This run uses the IHP SG13G2 PDK with a modified .lib file. The gates' delay, capacitance and power values were changed, so the results differ from those of the original IHP SG13G2. The other PDK files (.lef, .gds, wire RC) are unchanged.

**src/rtl/operand_stack.sv**
```systemverilog
`default_nettype none
// +----------------------------------------------------------------------------+
// | operand_stack : LIFO operand stack driven by stack_clk command strobes.    |
// | Optional OPERAND_STACK_NOS_EN adds nos_data output and pop2 input.         |
// | Rev 1.0                                                                    |
// +----------------------------------------------------------------------------+
module operand_stack #(
  parameter int DATA_W = 8,
  parameter int DEPTH  = 16,
  parameter int PTR_W  = 5
) (
  input  logic              clk,
  input  logic              reset,
  input  logic              stack_clk,
  input  logic              push,
  input  logic              pop,
`ifdef OPERAND_STACK_NOS_EN
  input  logic              pop2,
  output logic [DATA_W-1:0] nos_data,
`endif
  input  logic [DATA_W-1:0] data_to_push,
  output logic [DATA_W-1:0] data_from_stack,
  output logic [PTR_W-1:0]  sp,
  output logic              full,
  output logic              empty,
  output logic              overflow_err,
  output logic              underflow_err,
  output logic              op_done
);

  localparam int               c_idx_w = PTR_W - 1;
  localparam logic [PTR_W-1:0] c_depth = PTR_W'(DEPTH);
  localparam logic [PTR_W-1:0] c_one   = PTR_W'(1);

  typedef enum logic [1:0] {
    S_IDLE = 2'd0,
    S_EXEC = 2'd1,
    S_DONE = 2'd2
  } state_t;

  state_t              state_q;
  logic [DATA_W-1:0]   mem_q [DEPTH];
  logic [PTR_W-1:0]    sp_q;
  logic                stk_q;
  logic                push_q;
  logic                pop_q;
  logic [DATA_W-1:0]   data_q;
  logic                ovf_q;
  logic                unf_q;
  logic                done_q;
`ifdef OPERAND_STACK_NOS_EN
  logic                pop2_q;
`endif

  logic                w_cmd;
  logic                w_full;
  logic                w_empty;
  logic [c_idx_w-1:0]  w_wr_idx;
  logic [c_idx_w-1:0]  w_top_idx;

  assign w_cmd     = stack_clk & ~stk_q;
  assign w_full    = (sp_q == c_depth);
  assign w_empty   = (sp_q == '0);
  // Indices are only used when the matching full/empty guard holds, so truncation is safe.
  assign w_wr_idx  = c_idx_w'(sp_q);
  assign w_top_idx = c_idx_w'(sp_q - c_one);

  always_ff @(posedge clk or posedge reset) begin
    if (reset) begin
      state_q <= S_IDLE;
      for (int i = 0; i < DEPTH; i++) mem_q[i] <= '0;
      sp_q    <= '0;
      stk_q   <= 1'b0;
      push_q  <= 1'b0;
      pop_q   <= 1'b0;
      data_q  <= '0;
      ovf_q   <= 1'b0;
      unf_q   <= 1'b0;
      done_q  <= 1'b0;
`ifdef OPERAND_STACK_NOS_EN
      pop2_q  <= 1'b0;
`endif
    end else begin
      stk_q  <= stack_clk;
      done_q <= 1'b0;
      case (state_q)
        S_IDLE: begin
          if (w_cmd) begin
            push_q  <= push;
            pop_q   <= pop;
            data_q  <= data_to_push;
`ifdef OPERAND_STACK_NOS_EN
            pop2_q  <= pop2;
`endif
            state_q <= S_EXEC;
          end
        end
        S_EXEC: begin
          if (push_q && !pop_q) begin
            if (w_full) begin
              ovf_q <= 1'b1;
            end else begin
              mem_q[w_wr_idx] <= data_q;
              sp_q            <= sp_q + c_one;
            end
          end else if (!push_q && pop_q) begin
            if (w_empty) begin
              unf_q <= 1'b1;
`ifdef OPERAND_STACK_NOS_EN
            end else if (pop2_q) begin
              if (sp_q >= PTR_W'(2)) sp_q  <= sp_q - PTR_W'(2);
              else                   unf_q <= 1'b1;
`endif
            end else begin
              sp_q <= sp_q - c_one;
            end
          end else if (push_q && pop_q) begin
            // Replace-top: legal when full, since sp does not move.
            if (w_empty) unf_q <= 1'b1;
            else         mem_q[w_top_idx] <= data_q;
          end
          done_q  <= 1'b1;
          state_q <= S_DONE;
        end
        S_DONE: begin
          state_q <= S_IDLE;
        end
        default: begin
          state_q <= S_IDLE;
        end
      endcase
    end
  end

  assign data_from_stack = w_empty ? '0 : mem_q[w_top_idx];
  assign sp              = sp_q;
  assign full            = w_full;
  assign empty           = w_empty;
  assign overflow_err    = ovf_q;
  assign underflow_err   = unf_q;
  assign op_done         = done_q;

`ifdef OPERAND_STACK_NOS_EN
  logic [c_idx_w-1:0] w_nos_idx;
  assign w_nos_idx = c_idx_w'(sp_q - PTR_W'(2));
  assign nos_data  = (sp_q >= PTR_W'(2)) ? mem_q[w_nos_idx] : '0;
`endif

endmodule
`default_nettype wire

```
**config.mk**
```make
export PLATFORM = ihp-sg13g2
export DESIGN_NAME = operand_stack
export DESIGN_NICKNAME = d
export VERILOG_FILES = /design/src/rtl/operand_stack.sv
export SDC_FILE = /design/constraint.sdc
export NUM_CORES = 1
export LEC_CHECK = 0
export ABC_AREA = 1
export BUFFER_PORTS_ARGS = -buffer_cell sg13g2_buf_4
export CAP_MARGIN = 20
export CORE_MARGIN = 22
export CORE_UTILIZATION = 60
export CTS_CLUSTER_DIAMETER = 150
export CTS_CLUSTER_SIZE = 7
export DETAILED_ROUTE_END_ITERATION = 10
export LIB_FILES = /design/modified/sg13g2_stdcell_typ_1p20V_25C.lib
export MAX_ROUTING_LAYER = Metal4
export PLACE_DENSITY = 0.83
export SYNTH_ARGS = -nofsm -noshare
export SYNTH_HDL_FRONTEND = slang
export SYNTH_SLANG_ARGS = --single-unit
```
**constraint.sdc**
```tcl
create_clock -name clk -period 4.27 [get_ports clk]
set_clock_uncertainty 0.05 [all_clocks]
set_input_delay 0.2135 -clock clk [delete_from_list [all_inputs] [get_ports clk]]
set_output_delay 0.2135 -clock clk [all_outputs]
set_load 0.005 [all_outputs]
```
**ihp-sg13g2_excerpts/config.mk**
```make
# Some lines of ihp-sg13g2/config.mk
# A value set with ?= is a default, which the design's own settings replace.
export DONT_USE_CELLS += \
sg13g2_lgcp_1 \
sg13g2_sighold \
sg13g2_slgcp_1 \
sg13g2_dfrbp_2
export IO_PLACER_V ?= Metal2
export IO_PLACER_H ?= Metal3
export MIN_ROUTING_LAYER    ?= Metal2
export MAX_ROUTING_LAYER    ?= Metal5
```
**ihp-sg13g2_excerpts/tech.lef**
```lef
# Some lines of ihp-sg13g2/lef/sg13g2_tech.lef
LAYER Metal2
  TYPE ROUTING ;
  DIRECTION VERTICAL ;
  PITCH 0.48 ;
  WIDTH 0.20 ;
END Metal2
LAYER Metal3
  TYPE ROUTING ;
  DIRECTION HORIZONTAL ;
  PITCH 0.42 ;
  WIDTH 0.20 ;
END Metal3
LAYER Metal4
  TYPE ROUTING ;
  DIRECTION VERTICAL ;
  PITCH 0.48 ;
  WIDTH 0.20 ;
END Metal4
LAYER Metal5
  TYPE ROUTING ;
  DIRECTION HORIZONTAL ;
  PITCH 0.42 ;
  WIDTH 0.20 ;
END Metal5
# Some lines of ihp-sg13g2/lef/sg13g2_stdcell.lef
SITE CoreSite
  CLASS CORE ;
  SIZE 0.48 BY 3.78 ;
END CoreSite
```
**ihp-sg13g2_excerpts/setRC.tcl**
```tcl
# Some lines of ihp-sg13g2/setRC.tcl
# Resistance in kohm and capacitance in pF, per um of wire. Final timing uses extracted values instead.
set_layer_rc -layer Metal2 -resistance 2.53519E-03 -capacitance 1.69121E-04
set_layer_rc -layer Metal3 -resistance 1.54329E-03 -capacitance 1.82832E-04
set_layer_rc -layer Metal4 -resistance 6.31424E-04 -capacitance 1.66454E-04
set_layer_rc -layer Metal5 -resistance 6.84051E-04 -capacitance 8.57431E-05
set_wire_rc -signal -resistance 2.07259E-03 -capacitance 1.73072E-04
set_wire_rc -clock -resistance 2.48603E-03 -capacitance 1.44812E-04
```
**ihp-sg13g2_excerpts/modified/cells.lib**
```liberty
/* Modified .lib (not the original IHP SG13G2 values) */
/* Excerpt of the modified library that the flow read. Cells: for some kinds of gate, the type with
   the most instances after synthesis of run 1. Some cells of the worst setup path after layout of
   run 1 are included. Some of that path's arcs have their delay table, with only the index points
   near the path's slews and loads. The other tables are samples, cut to their first index points.
   Other cells, attributes and tables are omitted. */
/* /design/modified/sg13g2_stdcell_typ_1p20V_25C.lib (modified) */
library (sg13g2_stdcell_typ_1p20V_25C) {
  delay_model : table_lookup;
  capacitive_load_unit (1,pf);
  leakage_power_unit : "1pW";
  time_unit : "1ns";
  voltage_unit : "1V";
  input_threshold_pct_fall : 50;
  input_threshold_pct_rise : 50;
  nom_voltage : 1.2;
  output_threshold_pct_fall : 50;
  output_threshold_pct_rise : 50;
  slew_lower_threshold_pct_fall : 20;
  slew_lower_threshold_pct_rise : 20;
  slew_upper_threshold_pct_fall : 80;
  slew_upper_threshold_pct_rise : 80;
  power_lut_template (POWER_7x7ds1) {
    variable_1 : input_transition_time;
    variable_2 : total_output_net_capacitance;
  }
  lu_table_template (TIMING_DELAY_7x7ds1) {
    variable_1 : input_net_transition;
    variable_2 : total_output_net_capacitance;
  }
  power_lut_template (passive_POWER_7x1ds1) {
    variable_1 : input_transition_time;
  }
  cell (sg13g2_a21oi_1) {
    area : 9.072;
    cell_leakage_power : 104.174;
    pin (Y) {
      direction : "output";
      function : "!((A1*A2)+B1)";
      timing () {
        related_pin : "A1";
        timing_sense : negative_unate;
        timing_type : combinational;
        cell_rise (TIMING_DELAY_7x7ds1) {
          index_1 ("0.0186, 0.0966");
          index_2 ("0.001, 0.0234");
          values ( \
            "0.0548849, 0.209083", \
            "0.0849979, 0.24706" \
          );
        }
      }
    }
    pin (A1) {
      direction : "input";
      capacitance : 0.00313448;
      rise_capacitance : 0.00310536;
      fall_capacitance : 0.0031636;
    }
    pin (A2) {
      direction : "input";
      capacitance : 0.00317147;
      rise_capacitance : 0.00321965;
      fall_capacitance : 0.00312329;
    }
    pin (B1) {
      direction : "input";
      capacitance : 0.00299342;
      rise_capacitance : 0.00306675;
      fall_capacitance : 0.0029201;
    }
  }
  cell (sg13g2_and3_1) {
    area : 12.7008;
    cell_leakage_power : 227.326;
    pin (X) {
      direction : "output";
      function : "(A*B*C)";
      timing () {
        related_pin : "A";
        timing_sense : positive_unate;
        timing_type : combinational;
        cell_rise (TIMING_DELAY_7x7ds1) {
          index_1 ("0.0186, 0.0966, 0.174");
          index_2 ("0.001, 0.0234");
          values ( \
            "0.0970924, 0.178749", \
            "0.131436, 0.213643", \
            "0.156437, 0.240302" \
          );
        }
      }
    }
    pin (A) {
      direction : "input";
      capacitance : 0.00258643;
      rise_capacitance : 0.00257917;
      fall_capacitance : 0.00259369;
    }
    pin (B) {
      direction : "input";
      capacitance : 0.0025647;
      rise_capacitance : 0.00260766;
      fall_capacitance : 0.00252174;
    }
    pin (C) {
      direction : "input";
      capacitance : 0.00257293;
      rise_capacitance : 0.00262814;
      fall_capacitance : 0.00251772;
    }
  }
  cell (sg13g2_buf_1) {
    area : 7.2576;
    pin (X) {
      direction : "output";
      function : "A";
      timing () {
        related_pin : "A";
        timing_sense : positive_unate;
        timing_type : combinational;
        cell_rise (TIMING_DELAY_7x7ds1) {
          index_1 ("0.0186, 0.0966, 0.174, 0.3294, 0.6408, 1.263");
          index_2 ("0.001, 0.0234, 0.039, 0.0648");
          values ( \
            "0.0392637, 0.0910989, 0.125524, 0.182347", \
            "0.0655497, 0.11789, 0.152371, 0.209105", \
            "0.0819925, 0.134915, 0.169331, 0.22616", \
            "0.104997, 0.160136, 0.194487, 0.25106", \
            "0.135924, 0.196716, 0.230772, 0.287273", \
            "0.177561, 0.248986, 0.28298, 0.33903" \
          );
        }
      }
    }
    pin (A) {
      direction : "input";
      capacitance : 0.0024671;
      rise_capacitance : 0.00249908;
      fall_capacitance : 0.00243511;
    }
  }
  cell (sg13g2_buf_2) {
    area : 9.072;
    cell_leakage_power : 186.991;
    pin (X) {
      direction : "output";
      function : "A";
    }
    pin (A) {
      direction : "input";
      capacitance : 0.00285499;
      rise_capacitance : 0.00290267;
      fall_capacitance : 0.00280732;
    }
  }
  cell (sg13g2_dfrbpq_1) {
    area : 48.9888;
    cell_leakage_power : 816.826;
    pin (Q) {
      direction : "output";
      function : "IQ";
      timing () {
        related_pin : "CLK";
        timing_sense : non_unate;
        timing_type : rising_edge;
        cell_rise (TIMING_DELAY_7x7ds1) {
          index_1 ("0.0186, 0.0966");
          index_2 ("0.039, 0.0648");
          values ( \
            "0.320495, 0.407458", \
            "0.366792, 0.453322" \
          );
        }
      }
    }
    pin (CLK) {
      direction : "input";
      capacitance : 0.00235423;
      rise_capacitance : 0.00252395;
      fall_capacitance : 0.00215622;
      internal_power () {
        rise_power (passive_POWER_7x1ds1) {
          index_1 ("0.0186, 0.0966");
          values ( \
            "0.00850604, 0.00820859" \
          );
        }
      }
    }
    pin (D) {
      direction : "input";
      capacitance : 0.00120668;
      rise_capacitance : 0.0011981;
      fall_capacitance : 0.00121526;
    }
    pin (RESET_B) {
      direction : "input";
      capacitance : 0.00432366;
      rise_capacitance : 0.0043321;
      fall_capacitance : 0.00431662;
    }
    ff (IQ,IQN) {
      clear : "RESET_B'";
      clocked_on : "CLK";
      next_state : "D";
    }
  }
  cell (sg13g2_inv_1) {
    area : 5.4432;
    cell_leakage_power : 79.384;
    pin (Y) {
      direction : "output";
      function : "!(A)";
      timing () {
        related_pin : "A";
        timing_sense : negative_unate;
        timing_type : combinational;
        cell_rise (TIMING_DELAY_7x7ds1) {
          index_1 ("0.0186, 0.0966");
          index_2 ("0.001, 0.0234, 0.039");
          values ( \
            "0.0255002, 0.105272, 0.15889", \
            "0.0493934, 0.15795, 0.213704" \
          );
        }
      }
    }
    pin (A) {
      direction : "input";
      capacitance : 0.00252336;
      rise_capacitance : 0.0025689;
      fall_capacitance : 0.00247782;
    }
  }
  cell (sg13g2_mux2_1) {
    area : 18.144;
    cell_leakage_power : 413.85;
    pin (X) {
      direction : "output";
      function : "(!S*A0)+(S*A1)";
      timing () {
        related_pin : "A0";
        timing_sense : positive_unate;
        timing_type : combinational;
        cell_rise (TIMING_DELAY_7x7ds1) {
          index_1 ("0.0186, 0.0966");
          index_2 ("0.001, 0.0234");
          values ( \
            "0.0902045, 0.170837", \
            "0.130753, 0.211765" \
          );
        }
      }
    }
    pin (A0) {
      direction : "input";
      capacitance : 0.00283616;
      rise_capacitance : 0.00287947;
      fall_capacitance : 0.00279284;
    }
    pin (A1) {
      direction : "input";
      capacitance : 0.0029423;
      rise_capacitance : 0.00298544;
      fall_capacitance : 0.00289917;
    }
    pin (S) {
      direction : "input";
      capacitance : 0.00515132;
      rise_capacitance : 0.00519852;
      fall_capacitance : 0.00510411;
    }
  }
  cell (sg13g2_nand2_1) {
    area : 7.2576;
    cell_leakage_power : 147.867;
    pin (Y) {
      direction : "output";
      function : "!(A*B)";
      internal_power () {
        related_pin : "B";
        rise_power (POWER_7x7ds1) {
          index_1 ("0.0186, 0.0966, 0.174");
          index_2 ("0.001, 0.0234");
          values ( \
            "0.00128516, 0.00138236", \
            "0.00118465, 0.00129268", \
            "0.0012613, 0.00125205" \
          );
        }
      }
    }
    pin (A) {
      direction : "input";
      capacitance : 0.00253962;
      rise_capacitance : 0.00257632;
      fall_capacitance : 0.00250291;
    }
    pin (B) {
      direction : "input";
      capacitance : 0.00262075;
      rise_capacitance : 0.00272451;
      fall_capacitance : 0.00251698;
    }
  }
  cell (sg13g2_nand4_1) {
    area : 10.8864;
    pin (Y) {
      direction : "output";
      function : "!(A*B*C*D)";
      timing () {
        related_pin : "A";
        timing_sense : negative_unate;
        timing_type : combinational;
        cell_fall (TIMING_DELAY_7x7ds1) {
          index_1 ("0.0966, 0.174");
          index_2 ("0.001, 0.0234, 0.039");
          values ( \
            "0.0907793, 0.293756, 0.427787", \
            "0.110856, 0.329992, 0.464866" \
          );
        }
      }
    }
    pin (A) {
      direction : "input";
      capacitance : 0.00252651;
      rise_capacitance : 0.00255417;
      fall_capacitance : 0.00249883;
    }
    pin (B) {
      direction : "input";
      capacitance : 0.0026491;
      rise_capacitance : 0.00273414;
      fall_capacitance : 0.00256405;
    }
    pin (C) {
      direction : "input";
      capacitance : 0.00266558;
      rise_capacitance : 0.00276181;
      fall_capacitance : 0.00256935;
    }
    pin (D) {
      direction : "input";
      capacitance : 0.00263942;
      rise_capacitance : 0.00274672;
      fall_capacitance : 0.00253213;
    }
  }
  cell (sg13g2_nor2_1) {
    area : 7.2576;
    cell_leakage_power : 98.679;
    pin (Y) {
      direction : "output";
      function : "!(A+B)";
    }
    pin (A) {
      direction : "input";
      capacitance : 0.00240214;
      rise_capacitance : 0.00237962;
      fall_capacitance : 0.00242465;
    }
    pin (B) {
      direction : "input";
      capacitance : 0.00230606;
      rise_capacitance : 0.00236429;
      fall_capacitance : 0.00224782;
    }
  }
  cell (sg13g2_nor2b_1) {
    area : 9.072;
    pin (Y) {
      direction : "output";
      function : "!(A+!B_N)";
      timing () {
        related_pin : "A";
        timing_sense : negative_unate;
        timing_type : combinational;
        cell_rise (TIMING_DELAY_7x7ds1) {
          index_1 ("0.0186, 0.0966, 0.174");
          index_2 ("0.039, 0.0648, 0.108");
          values ( \
            "0.31249, 0.491996, 0.792606", \
            "0.355308, 0.535495, 0.836639", \
            "0.397496, 0.577175, 0.878188" \
          );
        }
      }
    }
    pin (A) {
      direction : "input";
      capacitance : 0.00230955;
      rise_capacitance : 0.00236793;
      fall_capacitance : 0.00225117;
    }
    pin (B_N) {
      direction : "input";
      capacitance : 0.00179008;
      rise_capacitance : 0.00181394;
      fall_capacitance : 0.00176623;
    }
  }
  cell (sg13g2_o21ai_1) {
    area : 9.072;
    cell_leakage_power : 168.431;
    pin (Y) {
      direction : "output";
      function : "!((A1+A2)*B1)";
      timing () {
        related_pin : "A2";
        timing_sense : negative_unate;
        timing_type : combinational;
        cell_fall (TIMING_DELAY_7x7ds1) {
          index_1 ("0.0966, 0.174, 0.3294, 0.6408");
          index_2 ("0.001, 0.0234");
          values ( \
            "0.0594373, 0.160304", \
            "0.0715077, 0.187769", \
            "0.0857867, 0.231999", \
            "0.10061, 0.298709" \
          );
        }
      }
      internal_power () {
        related_pin : "B1";
        rise_power (POWER_7x7ds1) {
          index_1 ("0.0186, 0.0966, 0.174");
          index_2 ("0.001, 0.0234");
          values ( \
            "0.0014327, 0.00186716", \
            "0.00130295, 0.00166749", \
            "0.00142839, 0.00154511" \
          );
        }
      }
    }
    pin (A1) {
      direction : "input";
      capacitance : 0.00343898;
      rise_capacitance : 0.00353346;
      fall_capacitance : 0.0033445;
    }
    pin (A2) {
      direction : "input";
      capacitance : 0.00340741;
      rise_capacitance : 0.00359809;
      fall_capacitance : 0.00321673;
    }
    pin (B1) {
      direction : "input";
      capacitance : 0.00327382;
      rise_capacitance : 0.00336561;
      fall_capacitance : 0.00318203;
    }
  }
  cell (sg13g2_or2_1) {
    area : 9.072;
    cell_leakage_power : 168.896;
    pin (X) {
      direction : "output";
      function : "(A+B)";
      timing () {
        related_pin : "A";
        timing_sense : positive_unate;
        timing_type : combinational;
        cell_rise (TIMING_DELAY_7x7ds1) {
          index_1 ("0.0186, 0.0966, 0.174");
          index_2 ("0.001, 0.0234, 0.039");
          values ( \
            "0.043966, 0.095426, 0.129304", \
            "0.0729537, 0.124822, 0.158741", \
            "0.0916477, 0.144194, 0.178081" \
          );
        }
      }
    }
    pin (A) {
      direction : "input";
      capacitance : 0.00264156;
      rise_capacitance : 0.00263145;
      fall_capacitance : 0.00265166;
    }
    pin (B) {
      direction : "input";
      capacitance : 0.00245792;
      rise_capacitance : 0.00251339;
      fall_capacitance : 0.00240244;
    }
  }
  cell (sg13g2_xnor2_1) {
    area : 14.5152;
    cell_leakage_power : 329.156;
    pin (Y) {
      direction : "output";
      function : "!(A^B)";
      timing () {
        related_pin : "A";
        timing_sense : non_unate;
        timing_type : combinational;
        cell_rise (TIMING_DELAY_7x7ds1) {
          index_1 ("0.0186, 0.0966");
          index_2 ("0.001, 0.0234, 0.039");
          values ( \
            "0.0511323, 0.17523, 0.259766", \
            "0.0770215, 0.205468, 0.290346" \
          );
        }
      }
    }
    pin (A) {
      direction : "input";
      capacitance : 0.00550935;
      rise_capacitance : 0.00554188;
      fall_capacitance : 0.00547683;
    }
    pin (B) {
      direction : "input";
      capacitance : 0.00498654;
      rise_capacitance : 0.00500742;
      fall_capacitance : 0.00496567;
    }
  }
}
```
The following results are with the modified .lib, not the original.
### The excerpt's cells in the synthesized netlist of run 1

Instances and area:

| cell | number | area (um2) |
|---|---|---|
| nand2_1 | 350 | 2,540.2 |
| dfrbpq_1 | 149 | 7,299.3 |
| nand4_1 | 145 | 1,578.5 |
| o21ai_1 | 80 | 725.8 |
| inv_1 | 58 | 315.7 |
| buf_2 | 40 | 362.9 |
| buf_1 | 40 | 290.3 |
| nor2_1 | 38 | 275.8 |
| nor2b_1 | 11 | 99.8 |
| mux2_1 | 8 | 145.2 |
| xnor2_1 | 5 | 72.6 |
| a21oi_1 | 3 | 27.2 |
| or2_1 | 2 | 18.1 |
| and3_1 | 1 | 12.7 |
| types not in the excerpt (14) | 130 | 1,723.6 |
| total | 1,060 | 15,487.6 |

### Slew, load and delay along the final worst setup path of run 1

Loads are pin plus wire capacitance. Wire resistance can move a delay away from a plain table lookup.

| start of the path | value |
|---|---|
| path type | reg-to-reg |
| clock arrival at the launching flip-flop | 0.2990 ns |

Arcs:

| cell | arc | edge in and out | wire delay to the input (ns) | input slew (ns) | output load (pF) | cell delay (ns) |
|---|---|---|---|---|---|---|
| dfrbpq_1 | CLK to Q | rise to rise | 0.0000 | 0.0212 | 0.0399 | 0.3246 |
| buf_1 | A to X | rise to rise | 0.0007 | 0.2017 | 0.0317 | 0.1576 |
| nor2_2 | A to Y | rise to fall | 0.0001 | 0.1071 | 0.0379 | 0.1409 |
| nand3_1 | A to Y | fall to rise | 0.0005 | 0.1015 | 0.0399 | 0.1980 |
| o21ai_1 | A2 to Y | rise to fall | 0.0004 | 0.1957 | 0.0058 | 0.0995 |
| nor2b_1 | A to Y | fall to rise | 0.0001 | 0.0972 | 0.0426 | 0.3808 |
| buf_1 | A to X | rise to rise | 0.0007 | 0.4349 | 0.0443 | 0.2176 |
| buf_1 | A to X | rise to rise | 0.0016 | 0.1477 | 0.0218 | 0.1251 |
| buf_1 | A to X | rise to rise | 0.0003 | 0.0767 | 0.0331 | 0.1321 |
| buf_1 | A to X | rise to rise | 0.0004 | 0.1110 | 0.0307 | 0.1369 |
| nand4_1 | A to Y | rise to fall | 0.0006 | 0.1036 | 0.0062 | 0.1400 |
| nand2_1 | A to Y | fall to rise | 0.0000 | 0.1316 | 0.0026 | 0.0602 |

| end of the path | value |
|---|---|
| arrival | 2.4174 ns |
| data required time | 4.3615 ns |
| slack | 1.9441 ns |

The following results are with the modified .lib, not the original.
==> flow_metrics.py, run 1 <==
metrics = {
    "run_status": {
        "run_status": "finished, violations left",
        "violations": "fanout limit",
    },
    "timing": {
        "tightest_slew_ns": 0.7082,
        "fin_tns_setup_ns": 0,
        "timing.final.ws_setup_ns": 1.944,
        "clock.fmax_mhz": 429.9,
        "count_of_endpoints_failing_hold_in_the_final_timing_report": 0,
        "period_share": 0.5447,
        "number_of_setup_violations_in_the_final_report": 0,
        "hold_slack_ns": 0.03079,
        "max_fanout_violation_count": 1,
        "rsz0062_at_grt": "no",
        "final_max_slew_viol_count": 0,
        "min_period_ns": 2.326,
        "timing.max_slew.rel_slack": 0.7176,
    },
    "synth": {
        "syn_area_sq_um": 15490,
        "synth.largest_area_cell": "dfrbpq_1",
        "yosys_warnings": 1,
        "sequential_fraction_of_the_synthesis_area": 0.4713,
        "post_synth_inst_count": 1060,
        "yosys_top_cell_area_share": 0.4713,
        "postSynthAreaPerCell_sq_um": 14.61,
        "post_synthesis_simple_gate_area_fraction": 0.3509,
        "synth.mux.area_fraction": 0.009372,
        "synth-xor-area-share": 0.005623,
        "synth_comb_area_leader": "simple AND/OR/NAND/NOR gates",
        "ys_top_cells_by_area": "dfrbpq_1, nand2_1, nand4_1",
        "yosys-top-cells-count": "nand2_1, dfrbpq_1, nand4_1, o21ai_1, inv_1",
        "compound_gate_portion_of_the_synthesized_area": 0.05002,
        "synth_most_common_cell": "nand2_1",
        "post_synth_num_cell_types": 28,
        "yosys_register_bits": 149,
        "net_count_after_synthesis": 1073,
        "yosys_most_used_dff": "dfrbpq_1",
    },
    "route": {
        "metal4_wirelength_mm": 3.341,
        "drt_wl_total_mm": 33.92,
        "drc_markers": 0,
        "vias": 8036,
        "drt-wirelength-per-cell_microns": 28.94,
        "wl_metal3_mm": 15.28,
        "vias_per_cell": 6.857,
        "drtAntennaViolNets": 0,
        "wl_metal2_mm": 15.30,
        "dr.pass1.iters": 7,
        "drt_iter0_drc": 579,
    },
    "cts": {
        "cts_resized": 0,
        "cts-root-buf": "buf_8",
        "cts_hold_buffers_added": 1,
        "cts_buffers": 49,
        "h_tree_level_count": 5,
        "clk_path_buf_depth": 3,
        "postCtsSetupRepairBufs": 0,
        "clock_pin_slew_worst_setup_and_hold_paths_ns": 0.02,
        "worstSkewPairLatency_ns": 0.30,
        "clock-sinks": 149,
        "tritoncts": "done",
    },
    "critical_path": {
        "worstSetupPathDepth": 11,
        "worst-endpoint-required_ns": 4.36,
        "dominant_delay_contributor_by_cell_family_on_the_critical_path": "simple AND/OR/NAND/NOR gates",
        "reg2reg_from": "sp[0]",
        "cp_common_cell": "buf_1",
        "timing_worst_setup_path_type": "flop to flop",
        "timing.critical_path.slowest_stage_cell": "nor2b_1",
        "data_arrival_time_of_the_critical_path_ns": 2.42,
        "worstPathMaxFanout": 8,
        "critical_path.n_buffers_inverters": 5,
        "cell_by_cell_listing_of_the_critical_path": "buf_1 > nor2_2 > nand3_1 > o21ai_1 > nor2b_1 > buf_1 > buf_1 > buf_1 > buf_1 > nand4_1 > nand2_1",
        "crit-reg2reg-capture": "mem_q[118]",
        "startpoint_type": "flop",
        "crit_path_end_kind": "flop",
        "reg2regPathDepth": 11,
        "largest_stage_delay_worst_path_ns": 0.38,
        "reg2reg_setup_slack_ns": 1.94,
    },
    "floorplanning": {
        "core_region_area_sq_um": 25450,
        "floorplan.initialDensity": 0.6085,
        "fp.dieArea_sq_um": 41890,
        "boundaryPins": 31,
        "chip_height_microns": 204.7,
        "die_width_microns": 204.7,
        "rows": 42,
        "tap_cells": 0,
    },
    "power_and_ir_drop": {
        "swShare": 0.3227,
        "power_density_nw_per_um2": 275.1,
        "p_comb_frac": 0.268,
        "post-layout-total-power_uw": 4710,
        "leakagePower_uw": 0.9614,
        "p_clk_frac": 0.311,
        "power.switching_uw": 1520,
        "seq_power_share": 0.421,
        "internal_power_uw": 3189,
        "vdd_ir_drop_max_uv": 6757,
    },
    "final_layout": {
        "area_growth_syn_to_layout_pct": 10.57,
        "layout_cell_share_with_drive_strength_beyond_1": 0.1186,
        "fillers": 1218,
        "utilization": 0.6728,
        "nets_final": 1176,
        "antenna_cells_inserted": 0,
    },
    "placed_design": {
        "placement.io_buffers": 30,
        "place.detailed.hpwl_mm": 24.67,
        "gp_routability_congestion": 0.6261,
        "detailedPlace.worstSlack_ns": 2.042,
    },
    "global_routing": {
        "grt_start_max_net_pins": 17,
        "grt_remaining_overflow": 0,
        "wire_length_of_the_first_global_routing_pass_mm": 52.89,
        "grt_antenna_before_repair": 0,
        "grtUsageTotal": 0.1506,
        "vias_in_the_first_global_route": 7859,
    },
    "min_path": {
        "min_path_cells": 3,
        "worst_hold_path_type": "input port to flop",
        "min_to": "pop_q",
        "min-delay-start": "pop",
    },
    "run": {
        "max_cap_viol_count": 0,
    },
}
## placed cells by master, fill, tap and decap left out, drive strengths merged, types with 2 or more instances in the layout
cell,Yosys,routed
a21oi,3,3
a22oi,2,2
buf,112,222
dfrbpq,149,149
dlygate4sd3,0,2
inv,65,65
mux2,8,8
nand2,397,397
nand2b,2,2
nand3,28,28
nand4,145,145
nor2,43,43
nor2b,11,11
nor3,4,4
o21ai,80,80
or2,2,2
xnor2,5,5
## worst register-to-register path, stage by stage, from the launching register on
cell and delay [ns]:
dfrbpq_1 0.32, buf_1 0.16, nor2_2 0.14, nand3_1 0.20, o21ai_1 0.10, nor2b_1 0.38, buf_1 0.22, buf_1 0.13
buf_1 0.13, buf_1 0.14, nand4_1 0.14, nand2_1 0.06
## routing by layer
| metal | part of all wire | up-vias | track usage |
|---|---|---|---|
| Metal5 | 0 | - | - |
| Metal1 | - | 3821 | - |
| Metal3 | 0.45 | 532 | 0.1730 |
| Metal4 | 0.098 | 0 | 0.008273 |
| Metal2 | 0.45 | 3683 | 0.2641 |
## worst max-delay path by stage
stage	start	to	slack, ns
after detailed placement	sp[0]	mem_q[39]	2.04
after CTS	sp[0]	mem_q[39]	2.00
final	sp[0]	mem_q[118]	1.94
after global placement	sp[0]	mem_q[39]	2.11
after floorplan	reset	data_q[0]	0.98
after global routing	sp[0]	mem_q[39]	1.79
## cell type report
cell class | instances | area [sq um] | area share
multi-input cells | 734 | 6441 | 0.3761
inverters | 65 | 373.8 | 0.02183
repair buffers | 164 | 1426 | 0.08328
flip-flops and latches | 149 | 7299 | 0.4263
clock buffers | 60 | 1584 | 0.09250
## sequential cells by signal, indices dropped and copies added, names as in the netlist
register       flops
mem_q            128
data_q             8
sp                 5
state_q            2
op_done            1
overflow_err       1
pop_q              1
push_q             1
stk_q              1
underflow_err      1
## stage by stage
step / cells / instance area (sq um)
after global placement: 1110 / 15510
final: 1172 / 17120
after global routing: 1172 / 17120
after detailed placement: 1110 / 15510
after CTS: 1171 / 17110
after floorplan: 1060 / 15490
## power by group through the flow
stage	logic [uW]	registers (uW)	clock network (uW)
finish	1260	1980	1460
global route	1380	2010	1530
CTS	1240	1980	1460
detailed placement	1230	1990	0
global placement	1200	1980	0
floorplan	823	1950	0
## cell families after synthesis
logic type / count (synthesis)
buffers and inverters: 177
XOR/XNOR: 6
AO/OA/AOI/OAI: 85
AND/OR/NAND/NOR: 635
flip-flops: 149
multiplexers: 8
Power figures use the tool's default switching activity.
==> inputs of run 2 (changes only) <==
clock period = 2.2 ns   (was 4.27 ns; I/O delays follow)
The following results are with the modified .lib, not the original.
==> run 2 against run 1 <==
  * Sequential power grew 95%
  * First-iteration DRC count grew 36%
  * Hold slack gained 0.13 ns
  * The run still ends with fanout limit unresolved
  * Setup slack lost 1.8 ns
  * Via count grew 0.67%
  * Combinational power grew 100%
  * Total power grew 96%
  * Global-route usage shrank 0.084 points
  * Critical path depth grew 1
==> flow_metrics.py, run 2 (same netlist as run 1, synthesis figures left out) <==
metrics = {
    "timing": {
        "period_share": 0.9325,
        "hold_slack_ns": 0.1607,
        "clock.fmax_mhz": 487.5,
        "final_max_slew_viol_count": 0,
        "number_of_setup_violations_in_the_final_report": 0,
        "max_fanout_violation_count": 1,
        "fin_tns_setup_ns": 0,
        "min_period_ns": 2.051,
        "tightest_slew_ns": 0.6220,
        "rsz0062_at_grt": "no",
        "timing.max_slew.rel_slack": 0.7519,
        "count_of_endpoints_failing_hold_in_the_final_timing_report": 0,
    },
    "cts": {
        "clock_pin_slew_worst_setup_and_hold_paths_ns": 0.02,
        "cts-root-buf": "buf_8",
        "clk_path_buf_depth": 3,
        "worstSkewPairLatency_ns": 0.30,
        "h_tree_level_count": 5,
        "tritoncts": "done",
        "cts_buffers": 49,
        "clock-sinks": 149,
    },
    "placed_design": {
        "numPlacedInstances": 1131,
        "place.detailed.hpwl_mm": 24.70,
        "placement.io_buffers": 30,
        "gp_routability_congestion": 0.6305,
    },
    "route": {
        "dr.pass1.iters": 7,
        "drtAntennaViolNets": 0,
        "drt_iter0_drc": 785,
        "drt-wirelength-per-cell_microns": 28.06,
        "vias_per_cell": 6.708,
        "drc_markers": 0,
        "drt_wl_total_mm": 33.84,
        "vias": 8090,
    },
    "global_routing": {
        "grt_start_max_net_pins": 17,
        "vias_in_the_first_global_route": 7834,
        "grtUsageTotal": 0.1498,
        "grt.metal4_usage": 0.005409,
        "wire_length_of_the_first_global_routing_pass_mm": 52.62,
        "globalRoutemetal3Util": 0.1725,
        "top_usage_layer": "Metal2",
        "grt_remaining_overflow": 0,
        "grt_util_metal2": 0.2648,
        "grt_antenna_before_repair": 0,
    },
    "final_layout": {
        "fillers": 1209,
        "antenna_cells_inserted": 0,
        "final_common_cell": "nand2_1",
        "nets_final": 1210,
        "max_flop_register": "mem_q",
        "layout_cell_share_with_drive_strength_beyond_1": 0.1277,
        "area_growth_syn_to_layout_pct": 13.02,
        "most-common-layout-cells": "nand2_1, buf_1, dfrbpq_1",
        "layoutNonFillerInstCount": 1206,
        "largest_register_ff_count": 128,
    },
    "floorplanning": {
        "boundaryPins": 31,
        "core_region_area_sq_um": 25450,
        "chip_height_microns": 204.7,
        "floorplan.initialDensity": 0.6085,
        "rows": 42,
        "die_width_microns": 204.7,
        "fp.dieArea_sq_um": 41890,
        "tap_cells": 0,
    },
    "power_and_ir_drop": {
        "vdd_ir_drop_max_uv": 23010,
        "power_density_nw_per_um2": 527.0,
        "post-layout-total-power_uw": 9224,
        "internal_power_uw": 6240,
        "p_clk_frac": 0.308,
        "seq_power_share": 0.418,
        "power.switching_uw": 2983,
        "swShare": 0.3234,
        "p_comb_frac": 0.274,
        "leakagePower_uw": 0.9299,
    },
    "run_status": {
        "violations": "fanout limit",
        "run_status": "finished, violations left",
    },
    "critical_path": {
        "timing_worst_setup_path_type": "flop to output port",
        "worst-endpoint-required_ns": 2.04,
        "data_arrival_time_of_the_critical_path_ns": 1.89,
        "startpoint_type": "flop",
        "crit_path_end_kind": "output port",
        "worstPathMaxFanout": 7,
    },
    "run": {
        "max_cap_viol_count": 0,
    },
    "min_path": {
        "worst_hold_path_type": "input port to flop",
    },
}
-- run 2: final cells by class --
type                    instances  area [sq um]  area share
clock buffers                  60          1584     0.09049
inverters                      65         375.6     0.02146
multi-input cells             734          6448      0.3684
flip-flops and latches        149          7301      0.4171
repair buffers                198          1794      0.1025
-- run 2: through the flow --
| step | setup slack [ns] | utilization | area [sq um] |
|---|---|---|---|
| 2_1_floorplan | 0.3708 | - | 15490 |
| 6_report | 0.1486 | 0.6877 | 17500 |
| 4_1_cts | 0.1117 | 0.6861 | 17460 |
| 3_3_place_gp | 0.4136 | 0.6168 | 15700 |
| 5_1_grt | 0.002153 | 0.6877 | 17500 |
| 3_5_place_dp | 0.4100 | 0.6168 | 15700 |
-- run 2: critical path: stages (launching register included) --
cell and delay (ns):
dfrbpq_2 0.27, buf_1 0.15, nand2_2 0.15, inv_2 0.12, buf_1 0.14, buf_1 0.13, nand2_1 0.07, o21ai_1 0.05
nor3_1 0.06, a21oi_1 0.12, nor2_1 0.06, nor2_1 0.15, buf_4 0.11
-- run 2: layer usage --
| metal | wire (microns) | up-vias |
|---|---|---|
| Metal1 | - | 3894 |
| Metal2 | 15570 | 3684 |
| Metal3 | 15220 | 512 |
| Metal4 | 3041 | 0 |
| Metal5 | 0 | - |
-- run 2: power groups by stage --
stage | Sequential [uW] | Combinational, uW | Clock (uW)
floorplan | 3770 | 1600 | 0
global placement | 3840 | 2350 | 0
detailed placement | 3860 | 2400 | 0
CTS | 3850 | 2430 | 2840
global route | 3900 | 2760 | 2970
finish | 3860 | 2520 | 2840
-- run 2: what timing repair did --
action | 4_1_cts | 5_1_grt
endpoints found under the setup margin | 0 | 8
hold buffers | 11 | 0
endpoints found under the hold margin | 11 | 0
gates resized for setup | 0 | 4
setup buffers | 0 | 4
-- run 2: worst paths after layout --
path                                  from  slack, ns                 end  cells past startpoint
worst max-delay path                 sp[1]       0.15  data_from_stack[7]                     12
worst min-delay path             stack_clk       0.16               stk_q                      2
worst max register to register  state_q[0]       0.36          mem_q[104]                      6
worst min register to register  state_q[1]       0.28          state_q[1]                      1
max in group asynchronous            reset       1.40           mem_q[45]                      5
min in group asynchronous            reset       0.22          mem_q[121]                      3
==> inputs of run 3 (changes only) <==
PLACE_DENSITY = 0.8   (was 0.83)
The following results are with the modified .lib, not the original.
==> run 3 against run 2 <==
  * Largest cell class unchanged
  * Via count shrank 1.5%
  * Sequential power is essentially flat
  * Setup slack gained 0.0023 ns
  * Cell count shrank 0.25%
  * The flow still finishes with violations (fanout limit)
  * Core utilization shrank 0.24 points
  * Final area shrank 0.34%
  * Largest power group unchanged
  * Wire length shrank 0.42%
  * Die area is the same
  * Combinational power is essentially flat
  * Count of clock-buffer cells in the layout is the same
  * Highest routed layer unchanged
==> flow_metrics.py, run 3 (same netlist as run 1, synthesis figures left out) <==
metrics = {
    "run_status": {
        "run_status": "finished, violations left",
        "violations": "fanout limit",
    },
    "route": {
        "drt_iter0_drc": 600,
        "drt-wirelength-per-cell_microns": 28.01,
        "vias_per_cell": 6.624,
        "vias": 7969,
        "drtAntennaViolNets": 0,
        "dr.pass1.iters": 4,
        "drc_markers": 0,
        "drt_wl_total_mm": 33.70,
    },
    "critical_path": {
        "timing_worst_setup_path_type": "flop to output port",
        "reg2reg_setup_slack_ns": 0.26,
        "worstPathMaxFanout": 8,
        "reg2regPathDepth": 9,
        "startpoint_type": "flop",
        "worst-endpoint-required_ns": 2.04,
        "crit-reg2reg-capture": "mem_q[31]",
        "reg2reg_from": "push_q",
        "crit_path_end_kind": "output port",
        "data_arrival_time_of_the_critical_path_ns": 1.89,
    },
    "cts": {
        "worstSkewPairLatency_ns": 0.29,
        "clk_path_buf_depth": 3,
        "cts-root-buf": "buf_8",
        "clock_pin_slew_worst_setup_and_hold_paths_ns": 0.02,
        "tritoncts": "done",
        "clock-sinks": 149,
        "cts_buffers": 49,
        "h_tree_level_count": 5,
    },
    "power_and_ir_drop": {
        "p_clk_frac": 0.309,
        "power.switching_uw": 2979,
        "vdd_ir_drop_max_uv": 26260,
        "leakagePower_uw": 0.9319,
        "power_density_nw_per_um2": 528.5,
        "swShare": 0.3231,
        "seq_power_share": 0.419,
        "p_comb_frac": 0.272,
        "internal_power_uw": 6240,
    },
    "floorplanning": {
        "tap_cells": 0,
        "core_region_area_sq_um": 25450,
        "floorplan.initialDensity": 0.6085,
        "rows": 42,
        "die_width_microns": 204.7,
        "fp.dieArea_sq_um": 41890,
        "chip_height_microns": 204.7,
        "boundaryPins": 31,
    },
    "placed_design": {
        "detailedPlace.worstSlack_ns": 0.2903,
        "gp_routability_congestion": 0.7167,
        "placement.io_buffers": 30,
        "place.detailed.hpwl_mm": 24.59,
    },
    "final_layout": {
        "largest_register_ff_count": 128,
        "layout_cell_share_with_drive_strength_beyond_1": 0.1205,
        "max_flop_register": "mem_q",
        "area_growth_syn_to_layout_pct": 12.63,
        "most-common-layout-cells": "nand2_1, buf_1, dfrbpq_1",
        "nets_final": 1207,
        "final_common_cell": "nand2_1",
        "utilization": 0.6853,
        "antenna_cells_inserted": 0,
    },
    "global_routing": {
        "grt.metal4_usage": 0.003500,
        "top_usage_layer": "Metal2",
        "vias_in_the_first_global_route": 7905,
        "globalRoutemetal3Util": 0.1831,
        "grt_remaining_overflow": 0,
        "wire_length_of_the_first_global_routing_pass_mm": 52.97,
        "grt_util_metal2": 0.2576,
        "grt_antenna_before_repair": 0,
        "grtUsageTotal": 0.1512,
        "grt_start_max_net_pins": 17,
    },
    "min_path": {
        "min_path_cells": 2,
        "min-delay-start": "stack_clk",
        "min_to": "stk_q",
        "worst_hold_path_type": "input port to flop",
    },
    "timing": {
        "min_period_ns": 2.049,
        "tightest_slew_ns": 0.5025,
        "max_fanout_violation_count": 1,
        "timing.max_slew.rel_slack": 0.7996,
        "count_of_endpoints_failing_hold_in_the_final_timing_report": 0,
        "period_share": 0.9314,
        "clock.fmax_mhz": 488.0,
        "timing.final.ws_setup_ns": 0.1509,
        "rsz0062_at_grt": "no",
        "fin_tns_setup_ns": 0,
        "final_max_slew_viol_count": 0,
        "number_of_setup_violations_in_the_final_report": 0,
    },
    "run": {
        "max_cap_viol_count": 0,
    },
}
==> run 3: cell types whose count changed in the layout (fill, tap and decap cells not counted), sizes merged <==
cell  change
buf       -3
==> run 3: through the flow <==
step	cells	hold slack (ns)	area (sq um)	power [uW]
floorplan	1060	0.09900	15490	5362
global placement	1126	0.1499	15630	6192
detailed placement	1126	0.1502	15630	6257
CTS	1197	0.1475	17390	9138
global route	1203	0.1537	17440	9656
finish	1203	0.1637	17440	9220
==> run 3: layout make-up <==
cell class                 instances  area [sq um]
fill                            1231          8009
multi-input combinational        734          6445
clock buffer                      60          1584
timing repair buffer             195          1738
inverter                          65         375.6
sequential                       149          7301
==> run 3: timing repair <==
action	CTS	global route
setup buffers	0	6
gates resized for setup	0	3
setup endpoints to repair	0	6
hold endpoints to repair	11	0
hold buffers	11	0
==> run 3: power by group through the flow <==
stage	Sequential [uW]	Combinational, uW	Clock (uW)
floorplan	3770	1600	0
global placement	3850	2340	0
detailed placement	3870	2390	0
CTS	3860	2430	2850
global route	3910	2760	2990
finish	3860	2500	2850
==> run 3: worst max-delay path by stage <==
stage / start / endpoint / slack, ns / cells after the start
6_report: sp[0] / data_from_stack[2] / 0.15 / 11
5_1_grt: sp[0] / data_from_stack[5] / 0.03 / 13
4_1_cts: sp[0] / data_from_stack[2] / 0.07 / 11
3_5_place_dp: sp[0] / mem_q[99] / 0.29 / 9
3_3_place_gp: push_q / mem_q[31] / 0.38 / 9
2_1_floorplan: reset / data_q[0] / 0.37 / 1
==> run 3: layer usage <==
metal   up-vias  wire [microns]
Metal5        -               0
Metal4        0            2126
Metal3      367           16020
Metal2     3722           15550
Metal1     3880               -
==> run 3: critical path: stages, from the launching register on <==
cell and delay [ns]:
dfrbpq_1 0.30, buf_2 0.14, nand2_2 0.12, inv_2 0.12, buf_1 0.16, buf_1 0.13
nand2_1 0.11, o21ai_1 0.06, o21ai_1 0.11, nand3_1 0.07, nor2b_1 0.17, buf_4 0.10
